--- src/rtl/wb_rr_arbiter.sv ---
// Round-robin Wishbone arbiter: NUM_M masters share one slave port,
// one transfer per grant, with an ack timeout that forces completion.
module wb_rr_arbiter #(
  parameter int                NUM_M        = 2,
  parameter int                ADDR_W       = 16,
  parameter int                DATA_W       = 32,
  parameter int                STRB_W       = DATA_W/8,
  parameter int                TIMEOUT      = 255,
  parameter logic [DATA_W-1:0] TIMEOUT_DATA = 32'hDEADBEEF
) (
  input  logic                clk,
  input  logic                reset,
  input  logic [NUM_M*ADDR_W-1:0] m_adr,
  input  logic [NUM_M*DATA_W-1:0] m_dat_w,
  input  logic [NUM_M*STRB_W-1:0] m_sel,
  input  logic [NUM_M-1:0]    m_we,
  input  logic [NUM_M-1:0]    m_stb,
  input  logic [NUM_M-1:0]    m_cyc,
  output logic [DATA_W-1:0]   m_dat_r,
  output logic [NUM_M-1:0]    m_ack,
  output logic [ADDR_W-1:0]   s_adr,
  output logic [DATA_W-1:0]   s_dat_w,
  output logic [STRB_W-1:0]   s_sel,
  output logic                s_we,
  output logic                s_stb,
  output logic                s_cyc,
  input  logic [DATA_W-1:0]   s_dat_r,
  input  logic                s_ack,
  output logic [NUM_M-1:0]    grant,
  output logic                timeout_o
);

  if (NUM_M < 2) begin : g_bad_num_m
    $error("wb_rr_arbiter: NUM_M must be >= 2");
  end

  localparam int LW = (NUM_M > 1) ? $clog2(NUM_M) : 1;
  localparam int CW = (TIMEOUT > 1) ? $clog2(TIMEOUT) : 1;
  localparam logic [CW-1:0] TMO_LAST =
    CW'((TIMEOUT > 0) ? TIMEOUT - 1 : 0);

  typedef enum logic [1:0] {
    S_IDLE = 2'd0,
    S_BUSY = 2'd1,
    S_TMO  = 2'd2
  } state_t;

  state_t           state_q, state_d;
  logic [NUM_M-1:0] grant_q, grant_d;
  logic [LW-1:0]    last_q, last_d;
  logic [CW-1:0]    cnt_q, cnt_d;

  logic [NUM_M-1:0] req;
  logic [LW-1:0]    win;
  logic             found;

  assign req   = m_cyc & m_stb;
  assign grant = grant_q;

  // Masters above the last winner first, then wrap to the low ones.
  always_comb begin
    win   = '0;
    found = 1'b0;
    for (int i = 0; i < NUM_M; i++) begin
      if (!found && req[i] && (LW'(i) > last_q)) begin
        found = 1'b1;
        win   = LW'(i);
      end
    end
    for (int i = 0; i < NUM_M; i++) begin
      if (!found && req[i] && (LW'(i) <= last_q)) begin
        found = 1'b1;
        win   = LW'(i);
      end
    end
  end

  always_ff @(posedge clk or negedge reset) begin
    if (!reset) begin
      state_q <= S_IDLE;
      grant_q <= '0;
      last_q  <= LW'(NUM_M - 1);
      cnt_q   <= '0;
    end else begin
      state_q <= state_d;
      grant_q <= grant_d;
      last_q  <= last_d;
      cnt_q   <= cnt_d;
    end
  end

  always_comb begin
    state_d = state_q;
    grant_d = grant_q;
    last_d  = last_q;
    cnt_d   = cnt_q;
    unique case (state_q)
      S_IDLE: begin
        if (found) begin
          state_d = S_BUSY;
          grant_d = NUM_M'(1) << win;
          last_d  = win;
          cnt_d   = '0;
        end
      end
      S_BUSY: begin
        if (s_ack || !m_cyc[last_q]) begin
          state_d = S_IDLE;
          grant_d = '0;
          cnt_d   = '0;
        end else if ((TIMEOUT != 0) && (cnt_q == TMO_LAST)) begin
          state_d = S_TMO;
        end else if (cnt_q != '1) begin
          cnt_d = cnt_q + 1'b1;
        end
      end
      S_TMO: begin
        state_d = S_IDLE;
        grant_d = '0;
        cnt_d   = '0;
      end
      default: begin
        state_d = S_IDLE;
        grant_d = '0;
        cnt_d   = '0;
      end
    endcase
  end

  always_comb begin
    s_adr     = '0;
    s_dat_w   = '0;
    s_sel     = '0;
    s_we      = 1'b0;
    s_stb     = 1'b0;
    s_cyc     = 1'b0;
    m_ack     = '0;
    m_dat_r   = '0;
    timeout_o = 1'b0;
    unique case (state_q)
      S_BUSY: begin
        s_adr   = m_adr[last_q*ADDR_W +: ADDR_W];
        s_dat_w = m_dat_w[last_q*DATA_W +: DATA_W];
        s_sel   = m_sel[last_q*STRB_W +: STRB_W];
        s_we    = m_we[last_q];
        s_stb   = m_stb[last_q];
        s_cyc   = m_cyc[last_q];
        m_ack[last_q] = s_ack;
        m_dat_r = s_dat_r;
      end
      S_TMO: begin
        m_ack[last_q] = 1'b1;
        m_dat_r   = TIMEOUT_DATA;
        timeout_o = 1'b1;
      end
      default: begin
      end
    endcase
  end

endmodule

--- config.mk ---
export PLATFORM = ihp-sg13g2
export DESIGN_NAME = wb_rr_arbiter
export DESIGN_NICKNAME = d
export VERILOG_FILES = /design/src/rtl/wb_rr_arbiter.sv
export SDC_FILE = /design/constraint.sdc
export NUM_CORES = 1
export LEC_CHECK = 0
export ABC_AREA = 0
export BUFFER_PORTS_ARGS = -buffer_cell sg13g2_buf_1
export CORE_AREA = 20 20 104 124
export CTS_CLUSTER_SIZE = 8
export DETAILED_ROUTE_END_ITERATION = 10
export DIE_AREA = 0 0 124 144
export HOLD_SLACK_MARGIN = 0.1
export PLACE_DENSITY = 0.95
export SETUP_SLACK_MARGIN = 0.1
export SKIP_CTS_REPAIR_TIMING = 1
export SLEW_MARGIN = 25
export SYNTH_ARGS = -nofsm -noshare
export SYNTH_HDL_FRONTEND = slang
export SYNTH_SLANG_ARGS = --single-unit
--- constraint.sdc ---
create_clock -name clk -period 2.7 [get_ports clk]
set_clock_uncertainty 0.1 [all_clocks]
set_input_delay 0.27 -clock clk [delete_from_list [all_inputs] [get_ports clk]]
set_output_delay 0.27 -clock clk [all_outputs]
set_load 0.01 [all_outputs]
## Word-level counts from Yosys, hierarchy flattened

Index checks and enable logic that the tools add are counted.

- Add/subtract/negate cells: 1
- Order comparisons: 4
- Equality and inequality tests: 9
- Shifts and indexed selects: 4
- Multiplexer cells: 34
- Bitwise gates (word level): 2
- Reductions and logical operators: 14

Operators with widths:

| cell | number |
|---|---|
| $pmux W32 S2 | 1 |
| $shiftx A64 B7 Y32 | 1 |
| $mux W32 | 1 |
| $mux W8 | 4 |
| $shiftx A32 B6 Y16 | 1 |
| $mux W1 | 16 |
| $mux W16 | 1 |
| $pmux W8 S2 | 1 |
| $pmux W2 S2 | 3 |
| $mux W2 | 5 |
| $ne A3 B3 Y1 const B | 3 |
| $add A8 B1 Y8 const B | 1 |
| $eq A8 B8 Y1 const B | 1 |
| $ne A8 B8 Y1 const B | 1 |
| $shiftx A8 B4 Y4 | 1 |
| $reduce_and A2 Y1 | 3 |
| $logic_and A1 B1 Y1 | 5 |
| $and A2 B2 Y2 | 2 |
| $mux W4 | 1 |
| $ne A2 B2 Y1 const B | 2 |
| $logic_not A1 Y1 | 3 |
| $reduce_and A3 Y1 | 1 |
| $eq A2 B1 Y1 const B | 1 |
| $eq A2 B2 Y1 const B | 1 |
| other kinds (8) | 8 |

- Register bits after elaboration: 13
- Input bits: 145
- Output and inout bits: 92
- Word-level logic and storage cells: 72

## Logic depth before layout (Yosys ltp)

Gate-level depths: netlist of run 1.

- Depth after elaboration: 13
- Gate-level depth with buffers: 6
- Gate-level depth less buffers: 4

## Worst setup path before layout of run 1

Ideal clock, no wire load.

- Kind: flip-flop to output port
- Start point: register state_q[1]
- End point: output port m_dat_r[18]
- Arrival: 734 ps
- Required time: 2330 ps
- Slack: 1596 ps
- Cell stages (with the launch flop): 5
- Path buffers: 2
- Cells stage by stage: dfrbpq_1 -> nor2b_1 -> buf_1 -> buf_1 -> a21o_1

- Longest elaborated chain between the ends: 2
- Elaborated cells between the ends (all ways): 3

Ends and longest elaborated chain:

| element | line | source |
|---|---|---|
| start, declared | 48 | `state_t state_q, state_d;` |
| start signal, assigned | 85 | `state_q <= state_d;` |
| $eq A2 B2 Y1 / $eq A2 B1 Y1 (equally long branches) | 140 | `unique case (state_q)` |
| $pmux W32 S2 * | 140 |  |
| end, declared | 19 | `output logic [DATA_W-1:0] m_dat_r,` |

Every way passes the cells marked *; elsewhere a longest branch is shown, timed or not.

## Final worst setup path of run 1

Same ends and word-level chain as after synthesis.

==> results of run 1 <==
-- layer usage --
metal	vias to the layer above	part of all wire, %
Metal5	-	0
Metal4	0	3.6
Metal3	118	39
Metal2	1337	57
Metal1	1519	-
-- cell usage after synthesis (all sizes together) --
cell type and number:
nand2 56, o21ai 5, or2 2, a21o 30
nand4 2, and2 16, a22oi 2, a21oi 64
buf 28, mux2 3, nand3 6, nand3b 1
dfrbpq 13, and3 3, nor2b 4, nand2b 56
nor3 3, inv 3, nor2 5
-- critical path, delay by kind of cell, from the launching register on --
| kind | cells | cell delay [ps] |
|---|---|---|
| buffers and inverters | 4 | 630 |
| and+or+nand+nor | 1 | 260 |
| DFF | 1 | 240 |
| AOI/OAI and AO/OA | 1 | 110 |
-- cell type report --
cell class / count / area share, %
flip-flops and latches: 13 / 12.5
multi-input cells: 258 / 47.0
inverters: 3 / 0.321
clock inverters: 1 / 0.107
clock buffers: 3 / 0.856
repair buffers: 275 / 39.2
-- flip-flops by register name, summed over array words and instances (netlist names) --
signal / cells
state_q: 2
grant: 2
last_q: 1
cnt_q: 8
-- metrics by stage --
stage | area (sq um) | hold WS (ps)
6_report | 5090 | 212
5_1_grt | 5090 | 230
4_1_cts | 5090 | 217
3_5_place_dp | 5040 | 202
3_3_place_gp | 5040 | 185
2_1_floorplan | 3270 | 172
-- cell families (layout without fill, tap and decap cells) --
logic type	after synthesis	after routing	share of synthesized area (%)
flip-flops	13	13	19.4
buffers and inverters	31	282	7.53
AND/OR/NAND/NOR	154	154	39.9
AO/OA/AOI/OAI	101	101	31.4
multiplexers	3	3	1.66
-- worst min path at each step --
stage,endpoint,slack (ps),cells after the start
4_1_cts,cnt_q[5]$_DFFE_PN0P_,220,2
3_3_place_gp,cnt_q[5]$_DFFE_PN0P_,180,2
3_5_place_dp,cnt_q[5]$_DFFE_PN0P_,200,2
2_1_floorplan,cnt_q[5]$_DFFE_PN0P_,170,2
5_1_grt,grant[1]$_DFFE_PN0P_,230,1
6_report,cnt_q[5]$_DFFE_PN0P_,210,2
-- power groups by stage --
stage / clock network, mW / registers, mW / logic, mW
after floorplan: 0 / 0.330 / 0.728
after global placement: 0 / 0.331 / 1.13
after detailed placement: 0 / 0.334 / 1.18
after CTS: 0.0854 / 0.330 / 1.18
after global routing: 0.0930 / 0.333 / 1.29
final: 0.0828 / 0.330 / 1.18
-- cell usage in the layout, fill, tap and decap left out --
| cell | count |
|---|---|
| sg13g2_a21o_1 | 30 |
| sg13g2_buf_1 | 275 |
| sg13g2_nand3_1 | 6 |
| sg13g2_nor3_1 | 3 |
| sg13g2_a22oi_1 | 2 |
| sg13g2_nor2b_1 | 3 |
| sg13g2_dfrbpq_1 | 13 |
| sg13g2_nor2_1 | 5 |
| sg13g2_nand4_1 | 2 |
| sg13g2_mux2_1 | 3 |
| sg13g2_nor2b_2 | 1 |
| sg13g2_nand2b_1 | 56 |
| sg13g2_o21ai_1 | 5 |
| sg13g2_and3_1 | 3 |
| sg13g2_nand3b_1 | 1 |
| sg13g2_and2_1 | 16 |
| sg13g2_inv_1 | 4 |
| sg13g2_a21oi_1 | 64 |
| sg13g2_nand2_1 | 56 |
| sg13g2_or2_1 | 2 |
| sg13g2_buf_4 | 3 |
==> summary.txt, run 1 <==
Status - finished, final reports clean
FMAX - 0.561 GHz
Initial standard-cell utilization of the core - 39.9%
Largest area contributor in the netlist - sg13g2_dfrbpq_1
Share of post-route cells with drive strength above 1 - 0.723%
Crit share post-route - 66.0%
Most used cell along the critical path - sg13g2_buf_1
Pins over their fanout limit - 0
RSZ-0062 raised after global routing - no
Clock network power share - 5.2%
Headroom to the max-slew limit - 90.1%
Final estimated routing congestion in global placement - 0.638
Setup slack after placement - 1120 ps
First-pass GRT wire length - 21.0 mm
Total Wirelength - 14.6 mm
RR Endpoint - cnt_q[4]$_DFFE_PN0P_
Post-route Metal2 wirelength - 8.35 mm
Number of buffers created by CTS - 3
Distinct cell type count of the synthesized netlist - 23
Filler cells - 476
Number of DRC markers in iteration 0 - 218
Synthesized netlist cell count - 302
Overall fraction of global-route tracks in use - 10.5%
Post-detailed-route via-to-cell ratio - 5.38
PortBufs - 236
Syn Std Cell Area - 3270 sq um
Clk Tree Root Cell - sg13g2_buf_4
Post-synthesis net count - 447
Cell-by-cell trace of the critical path - nor2b_1, buf_1, buf_1, buf_1, a21o_1, buf_1
Wire length on Metal3 - 5.71 mm
Switching Fraction - 46.4%
Maximum level of the CTS H-tree - 1
Standby leakage power - 218 nW
R2R setup slack - 1280 ps
Post-synthesis sequential area ratio - 19.4%
CORE AREA - 8210 sq um
Worst Setup EP - m_dat_r[18]
Syn-to-layout area delta - 55.4%
CTS tree - done
Congestion Overflow GR - 0
Pin count of the biggest net entering global routing - 9
Actual slew at the worst max-slew pin - 249 ps
PwrDens - 314 nW/um^2
Inserted tap cell count - 0
Area taken by flip-flops and latches - 637 sq um
Die outline area - 17900 sq um
Cells taking the most area after synthesis - sg13g2_dfrbpq_1 (19%), sg13g2_a21oi_1 (18%), sg13g2_nand2b_1 (16%), sg13g2_nand2_1 (12%), sg13g2_a21o_1 (12%)
Portion of total power attributed to combinational logic - 74.2%
Critical Path Slowest Stage Cell - sg13g2_nor2b_1
Power dissipated by switching net loads - 0.741 mW
Antenna cell count - 0
Metal4 wire length - 522 um
Area taken by multi-input logic gates - 2390 sq um
Share of the synthesized area in the top cell type - 19.4%
FF-to-FF Start - last_q$_DFFE_PN1P_
Endpoint type of the worst setup path - output pin
Class of the most critical setup path - flop to output pin
Final Non-Filler Cells - 553
Global routing usage on Metal3 - 14.4%
Worst setup startpoint - state_q[1]$_DFFE_PN0P_
Number of pins with negative max-slew slack in the final report - 0
DRC violations left - 0
Clock sink total - 13
Total of flip-flops plus latches after synthesis - 13
Number of global-route vias before repair - 2658
Worst-case reg-to-reg path depth - 6
Startpoint class of the critical path - flop
Final design utilization - 62.0%
Critical Path Fanout Max - 8
Row cnt - 26
Die extent in y - 144 um
Hold WC Path Type - flop to flop
Post-detailed-route wirelength per cell - 26.4 um
Post-layout minimum cycle time - 1780 ps
Via count - 2974
Maximum Capacitance Violations - 0
Post-Route Setup TNS - 0 ps
Worst min-delay path startpoint - cnt_q[5]$_DFFE_PN0P_
Antenna violations before repair - 0
Synthesized area per cell - 10.8 sq um
Half-perimeter wire length of the detailed placement result - 13.2 mm
Clock latency of the later-clocked register in the worst-skew pair - 170 ps
X dimension of the die - 124 um
Clock Tree Buf Depth - 2
Final number of setup-violating endpoints - 0
CP Data Arrival Time - 1410 ps
Number of iterations in the first detailed-routing pass - 4
Overall power - 1.60 mW
Metal4 usage - 0%
Final ANT Viol Nets - 0
Final setup slack of the worst path - 918 ps
Warnings from Yosys - 1
Most used routing layer - Metal2
Number of endpoints with negative hold slack in the final report - 0
Total internal power - 0.855 mW
Instance count after placement with tap cells included - 549
Clk pin slew, worst setup/hold paths - 50 ps
Maximum vdd drop - 5.59 mV
Relative contribution of sequential cells to total power - 20.6%
Data required time at the worst endpoint - 2330 ps
Slowest cell delay on critical path - 260 ps
Count of boundary I/O pins - 237
GR Metal2 Demand/Resource - 29.7%
Layout Nets - 699
Power figures use the tool's default switching activity.
==> run 2: changes to the inputs <==
--- a/config.mk
+++ b/config.mk
@@ -7,12 +7,12 @@
 export LEC_CHECK = 0
 export ABC_AREA = 0
 export BUFFER_PORTS_ARGS = -buffer_cell sg13g2_buf_1
-export CORE_AREA = 20 20 104 124
+export CORE_AREA = 20 20 111 132
 export CTS_CLUSTER_SIZE = 8
 export DETAILED_ROUTE_END_ITERATION = 10
-export DIE_AREA = 0 0 124 144
+export DIE_AREA = 0 0 131 152
 export HOLD_SLACK_MARGIN = 0.1
-export PLACE_DENSITY = 0.95
+export PLACE_DENSITY = 0.87
 export SETUP_SLACK_MARGIN = 0.1
 export SKIP_CTS_REPAIR_TIMING = 1
 export SLEW_MARGIN = 25
==> constraint.sdc (replaced) <==
create_clock -name clk -period 1.5 [get_ports clk]
set_clock_uncertainty 0.1 [all_clocks]
set_input_delay 0.15 -clock clk [delete_from_list [all_inputs] [get_ports clk]]
set_output_delay 0.15 -clock clk [all_outputs]
set_load 0.01 [all_outputs]
==> run 2 against run 1 <==
  * Sequential share of layout area barely moved
  * Sequential cell count did not move
  * Die area is 12% higher
  * Core utilization is 8.4 points lower
  * Final cell count is 0.90% higher
  * Count of clock-buffer cells in the layout is the same
  * Combinational power is 84% higher
  * Clock power is 80% higher
  * Hold slack got worse by 33 ps
  * Via count is 0.30% lower
  * Wire length is 0.10% lower
  * Sequential power up 84%
  * Largest power group unchanged
==> summary.txt, run 2 (same netlist as run 1, synthesis figures left out) <==
Number of buffers created by CTS - 3 (unchanged)
Overall fraction of global-route tracks in use - 9.36% (was 10.5%)
Post-layout minimum cycle time - 1300 ps
Critical Path Slowest Stage Cell - sg13g2_dfrbpq_2 (was sg13g2_nor2b_1)
Post-detailed-route via-to-cell ratio - 5.31 (was 5.38)
Final cell area excluding filler cells - 5150 sq um (was 5090 sq um)
Post-route Metal2 wirelength - 8.78 mm (was 8.35 mm)
Status - finished, final reports clean (unchanged)
Total Wirelength - 14.6 mm (about the same)
Clk Tree Root Cell - sg13g2_buf_4 (unchanged)
Number of DRC markers in iteration 0 - 182 (was 218)
Post-Route Setup TNS - 0 ps (unchanged)
FMAX - 0.767 GHz
Share of post-route cells with drive strength above 1 - 2.87% (was 0.723%)
Antenna violations before repair - 0 (unchanged)
Area taken by flip-flops and latches - 642 sq um (was 637 sq um)
Overall power - 2.92 mW (was 1.60 mW)
Class of the most critical setup path - flop to output pin (unchanged)
Antenna cell count - 0 (unchanged)
Largest register by flop count - cnt_q (unchanged)
Worst hold-check slack - 179 ps (was 212 ps)
Initial standard-cell utilization of the core - 34.1% (was 39.9%)
Die extent in y - 152 um (was 144 um)
Clock latency of the later-clocked register in the worst-skew pair - 170 ps (about the same)
Final setup slack of the worst path - 197 ps (was 918 ps)
Metal4 wire length - 611 um (was 522 um)
Final estimated routing congestion in global placement - 0.608 (was 0.638)
Clock Tree Buf Depth - 2 (unchanged)
Number of pins with negative max-slew slack in the final report - 0 (unchanged)
DRC violations left - 0 (unchanged)
Pins over their fanout limit - 0 (unchanged)
PortBufs - 236 (unchanged)
First-pass GRT wire length - 20.7 mm (was 21.0 mm)
Cell-by-cell trace of the critical path - buf_2, buf_1, buf_2, nand2_1, a21oi_1, buf_1 (was nor2b_1, buf_1, buf_1, buf_1, a21o_1, buf_1)
X dimension of the die - 131 um (was 124 um)
Highest-count cells in the layout ignoring fill and taps - sg13g2_buf_1 (272), sg13g2_a21oi_1 (64), sg13g2_nand2_1 (56), sg13g2_nand2b_1 (56), sg13g2_a21o_1 (30) (was sg13g2_buf_1 (275), sg13g2_a21oi_1 (64), sg13g2_nand2_1 (56), sg13g2_nand2b_1 (56), sg13g2_a21o_1 (30))
RSZ-0062 raised after global routing - yes (was no)
Pin count of the biggest net entering global routing - 9 (unchanged)
Clk pin slew, worst setup/hold paths - 50 ps (about the same)
Actual slew at the worst max-slew pin - 241 ps (was 249 ps)
Largest delay contributor family on the critical path - buffers and inverters (unchanged)
CORE AREA - 9600 sq um (was 8210 sq um)
Post-detailed-route wirelength per cell - 26.1 um (was 26.4 um)
Startpoint class of the critical path - flop (unchanged)
Instance count after placement with tap cells included - 552 (was 549)
Clock sink total - 13 (unchanged)
Filler cells - 616 (was 476)
Syn-to-layout area delta - 57.2% (was 55.4%)
Crit share post-route - 86.9%
CTS tree - done (unchanged)
Row cnt - 28 (was 26)
Number of endpoints with negative hold slack in the final report - 0 (unchanged)
Final Non-Filler Cells - 558 (was 553)
Number of iterations in the first detailed-routing pass - 4 (unchanged)
Number of flip-flops under the largest register name - 8 (unchanged)
Maximum level of the CTS H-tree - 1 (unchanged)
Critical Path Fanout Max - 8 (unchanged)
Endpoint type of the worst setup path - output pin (unchanged)
Standby leakage power - 295 nW (was 218 nW)
Total buffers and inverters traversed by the critical path - 4 (unchanged)
Final design utilization - 53.6% (was 62.0%)
Number of global-route vias before repair - 2701 (was 2658)
Final number of setup-violating endpoints - 0 (unchanged)
Inserted tap cell count - 0 (unchanged)
Total placed instance area - 5060 sq um (was 5040 sq um)
Most common cell after layout, fill and taps aside - sg13g2_buf_1 (unchanged)
Maximum vdd drop - 4.29 mV (was 5.59 mV)
Final ANT Viol Nets - 0 (unchanged)
Hold WC Path Type - input port to async pin (was flop to flop)
Area taken by multi-input logic gates - 2400 sq um (was 2390 sq um)
Via count - 2965 (was 2974)
PwrDens - 568 nW/um^2 (was 314 nW/um^2)
Count of boundary I/O pins - 237 (unchanged)
Layout Nets - 704 (was 699)
Data required time at the worst endpoint - 1250 ps (was 2330 ps)
CP Data Arrival Time - 1050 ps (was 1410 ps)
Headroom to the max-slew limit - 90.4% (was 90.1%)
Setup slack after placement - 241 ps (was 1120 ps)
Slowest cell delay on critical path - 230 ps (was 260 ps)
Wire length on Metal3 - 5.18 mm (was 5.71 mm)
Die outline area - 19900 sq um (was 17900 sq um)
Congestion Overflow GR - 0 (unchanged)
Maximum Capacitance Violations - 0 (unchanged)
Half-perimeter wire length of the detailed placement result - 13.1 mm (was 13.2 mm)
-- run 2: layout make-up --
class,instances,share of cell area (%)
Sequential cell,13,12.5
Clock buffer,3,0.846
Inverter,3,0.317
Multi-Input combinational cell,258,46.5
Clock inverter,1,0.106
Timing Repair Buffer,280,39.7
-- run 2: worst reg2reg max path, stage by stage (launching register included) --
cell	delay [ps]
sg13g2_dfrbpq_2	220
sg13g2_nor2b_2	130
sg13g2_buf_1	110
sg13g2_nand3_1	200
sg13g2_buf_1	160
sg13g2_o21ai_1	110
sg13g2_mux2_1	110
-- run 2: power breakdown --
part | internal (mW) | switching, mW
logic | 0.949 | 1.22
registers | 0.559 | 0.0490
clock network | 0.0758 | 0.0729
total | 1.58 | 1.34
-- run 2: worst paths after layout --
check                                        from              endpoint  slack (ps)  depth (start not counted)
max                            last_q$_DFFE_PN1P_           s_dat_w[24]         200                          6
min                                         reset  cnt_q[2]$_DFFE_PN0P_         180                          1
max reg2reg                state_q[0]$_DFFE_PN0P_  cnt_q[0]$_DFFE_PN0P_         250                          6
min reg2reg                  cnt_q[5]$_DFFE_PN0P_  cnt_q[5]$_DFFE_PN0P_         210                          2
max in group asynchronous                   reset  cnt_q[0]$_DFFE_PN0P_         810                          2
min in group clk                            s_ack  cnt_q[7]$_DFFE_PN0P_         210                          4
-- run 2: metal layers --
metal	global-route usage [%]	vias up	share of wire, %
Metal4	0.396	0	4.2
Metal1	-	1532	-
Metal2	27.3	1339	60
Metal3	11.8	94	36
Metal5	0	-	0
==> run 3: changes to the inputs <==
==> constraint.sdc (replaced) <==
create_clock -name clk -period 1.5 [get_ports clk]
set_clock_uncertainty 0.1 [all_clocks]
set_input_delay 0.225 -clock clk [delete_from_list [all_inputs] [get_ports clk]]
set_output_delay 0.225 -clock clk [all_outputs]
set_load 0.01 [all_outputs]
==> run 3 against run 2 <==
  * First-iteration DRC count shrank 36%
  * Final cell count is 1.8% higher
  * Sequential cell count is the same
  * Combinational power rose by 5%
  * Sequential share of layout area decreased by 0.30 points
  * Non-clock buffer count increased by 10
  * Hold slack improved by 38 ps
  * Final area rose by 2.4%
  * Sequential power barely moved
  * Die area unchanged
  * Critical endpoint is now m_ack[0]
  * Largest power group unchanged
  * Highest routed layer is now Metal5
==> summary.txt, run 3 (same netlist as run 1, synthesis figures left out) <==
Maximum Capacitance Violations - 0 (unchanged)
Highest-count cells in the layout ignoring fill and taps - sg13g2_buf_1 (270), sg13g2_a21oi_1 (64), sg13g2_nand2_1 (56), sg13g2_nand2b_1 (55), sg13g2_a21o_1 (30) (was sg13g2_buf_1 (272), sg13g2_a21oi_1 (64), sg13g2_nand2_1 (56), sg13g2_nand2b_1 (56), sg13g2_a21o_1 (30))
Die extent in y - 152 um (unchanged)
Total placed instance area - 5100 sq um (was 5060 sq um)
Hold WC Path Type - input port to async pin (unchanged)
Pin count of the biggest net entering global routing - 9 (unchanged)
Critical Path Fanout Max - 5 (was 8)
Area taken by flip-flops and latches - 642 sq um (unchanged)
FMAX - 0.739 GHz (was 0.767 GHz)
Actual slew at the worst max-slew pin - 301 ps (was 241 ps)
Congestion Overflow GR - 0 (unchanged)
Number of buffers created by CTS - 3 (unchanged)
Via count - 2971 (was 2965)
Die outline area - 19900 sq um (unchanged)
Filler cells - 613 (was 616)
Overall power - 3.03 mW (was 2.92 mW)
Number of global-route vias before repair - 2699 (was 2701)
Endpoint type of the worst setup path - output pin (unchanged)
Post-Route Setup TNS - 0 ps (unchanged)
Setup slack after placement - 178 ps (was 241 ps)
Final setup slack of the worst path - 147 ps (was 197 ps)
Initial standard-cell utilization of the core - 34.1% (unchanged)
Final estimated routing congestion in global placement - 0.627 (was 0.608)
Status - finished, final reports clean (unchanged)
Critical Path Slowest Stage Cell - sg13g2_dfrbpq_2 (unchanged)
Clk Tree Root Cell - sg13g2_buf_4 (unchanged)
Share of post-route cells with drive strength above 1 - 5.11% (was 2.87%)
Clk pin slew, worst setup/hold paths - 50 ps (about the same)
Largest register by flop count - cnt_q (unchanged)
Count of boundary I/O pins - 237 (unchanged)
Post-layout minimum cycle time - 1350 ps (was 1300 ps)
Clock Tree Buf Depth - 2 (unchanged)
Syn-to-layout area delta - 61.1% (was 57.2%)
Antenna violations before repair - 0 (unchanged)
Clock sink total - 13 (unchanged)
CP Data Arrival Time - 1030 ps (was 1050 ps)
Most common cell after layout, fill and taps aside - sg13g2_buf_1 (unchanged)
Post-detailed-route wirelength per cell - 25.6 um (was 26.1 um)
Row cnt - 28 (unchanged)
Final ANT Viol Nets - 0 (unchanged)
Number of flip-flops under the largest register name - 8 (unchanged)
Post-detailed-route via-to-cell ratio - 5.23 (was 5.31)
X dimension of the die - 131 um (unchanged)
Crit share post-route - 90.2% (was 86.9%)
Slowest cell delay on critical path - 220 ps (was 230 ps)
Most used cell along the critical path - sg13g2_buf_1
Total Wirelength - 14.6 mm (about the same)
Class of the most critical setup path - flop to output pin (unchanged)
Pins over their fanout limit - 0 (unchanged)
Maximum level of the CTS H-tree - 1 (unchanged)
Startpoint class of the critical path - flop (unchanged)
Clock latency of the later-clocked register in the worst-skew pair - 170 ps (about the same)
Maximum vdd drop - 6.66 mV (was 4.29 mV)
First-pass GRT wire length - 20.6 mm (was 20.7 mm)
Data required time at the worst endpoint - 1170 ps (was 1250 ps)
CORE AREA - 9600 sq um (unchanged)
CTS tree - done (unchanged)
Number of endpoints with negative hold slack in the final report - 0 (unchanged)
Number of cells on the critical path - 6 (unchanged)
Final design utilization - 54.9% (was 53.6%)
Largest delay contributor family on the critical path - buffers and inverters (unchanged)
Cell-by-cell trace of the critical path - nor2b_2, buf_1, buf_1, a21oi_1, nor2b_1, buf_1 (was buf_2, buf_1, buf_2, nand2_1, a21oi_1, buf_1)
Final number of setup-violating endpoints - 0 (unchanged)
Number of iterations in the first detailed-routing pass - 4 (unchanged)
Total buffers and inverters traversed by the critical path - 3 (was 4)
Area taken by multi-input logic gates - 2400 sq um (about the same)
Layout Nets - 714 (was 704)
Headroom to the max-slew limit - 88.0% (was 90.4%)
DRC violations left - 0 (unchanged)
Worst-case reg-to-reg path depth - 6 (unchanged)
Half-perimeter wire length of the detailed placement result - 13.2 mm (was 13.1 mm)
Overall fraction of global-route tracks in use - 9.26% (was 9.36%)
PortBufs - 236 (unchanged)
Inserted tap cell count - 0 (unchanged)
RSZ-0062 raised after global routing - no (was yes)
PwrDens - 574 nW/um^2 (was 568 nW/um^2)
Number of DRC markers in iteration 0 - 117 (was 182)
Antenna cell count - 0 (unchanged)
Standby leakage power - 290 nW (was 295 nW)
Number of pins with negative max-slew slack in the final report - 0 (unchanged)
R2R setup slack - 220 ps (was 250 ps)
Final cell area excluding filler cells - 5270 sq um (was 5150 sq um)
## run 3: changes by cell type in the layout (fill, tap and decap cells not counted)
| cell | delta |
|---|---|
| sg13g2_buf_1 | -2 |
| sg13g2_buf_2 | +9 |
| sg13g2_buf_4 | +2 |
| sg13g2_buf_8 | +1 |
| sg13g2_nand2b_1 | -1 |
| sg13g2_nand2b_2 | +1 |
## run 3: layer usage
layer | global-route usage (%) | wire (um)
Metal3 | 11.5 | 5090
Metal4 | 0 | 686
Metal5 | 0 | 8
Metal2 | 27.6 | 8760
## run 3: per-stage QoR
| step | hold slack (ps) | std cells |
|---|---|---|
| 2_1_floorplan | 172 | 302 |
| 3_3_place_gp | 187 | 554 |
| 3_5_place_dp | 200 | 554 |
| 4_1_cts | 216 | 558 |
| 5_1_grt | 227 | 568 |
| 6_report | 216 | 568 |
## run 3: worst paths after layout
check	start	endpoint
hold / removal	reset	cnt_q[3]$_DFFE_PN0P_
setup reg to reg	last_q$_DFFE_PN1P_	cnt_q[4]$_DFFE_PN0P_
max in group asynchronous	reset	cnt_q[5]$_DFFE_PN0P_
min in group clk	cnt_q[5]$_DFFE_PN0P_	cnt_q[5]$_DFFE_PN0P_
hold reg to reg	cnt_q[5]$_DFFE_PN0P_	cnt_q[5]$_DFFE_PN0P_
setup / recovery	state_q[0]$_DFFE_PN0P_	m_ack[0]
## run 3: worst reg2reg max path: stages (launching register included)
cell	delay [ps]
sg13g2_dfrbpq_2	220
sg13g2_buf_1	90
sg13g2_mux2_1	180
sg13g2_nand3_1	220
sg13g2_buf_1	140
sg13g2_o21ai_1	100
sg13g2_mux2_1	110
## run 3: where the power goes
part	switching, mW	total, mW	internal (mW)
logic	1.24	2.27	1.03
clock network	0.0738	0.150	0.0758
registers	0.0455	0.605	0.559
## run 3: layout make-up
| cell class | count | area share, % |
|---|---|---|
| Multi-Input combinational cell | 258 | 45.5 |
| Timing Repair Buffer | 290 | 41.1 |
| Sequential cell | 13 | 12.2 |
| Clock buffer | 3 | 0.826 |
| Inverter | 3 | 0.310 |
| Clock inverter | 1 | 0.103 |
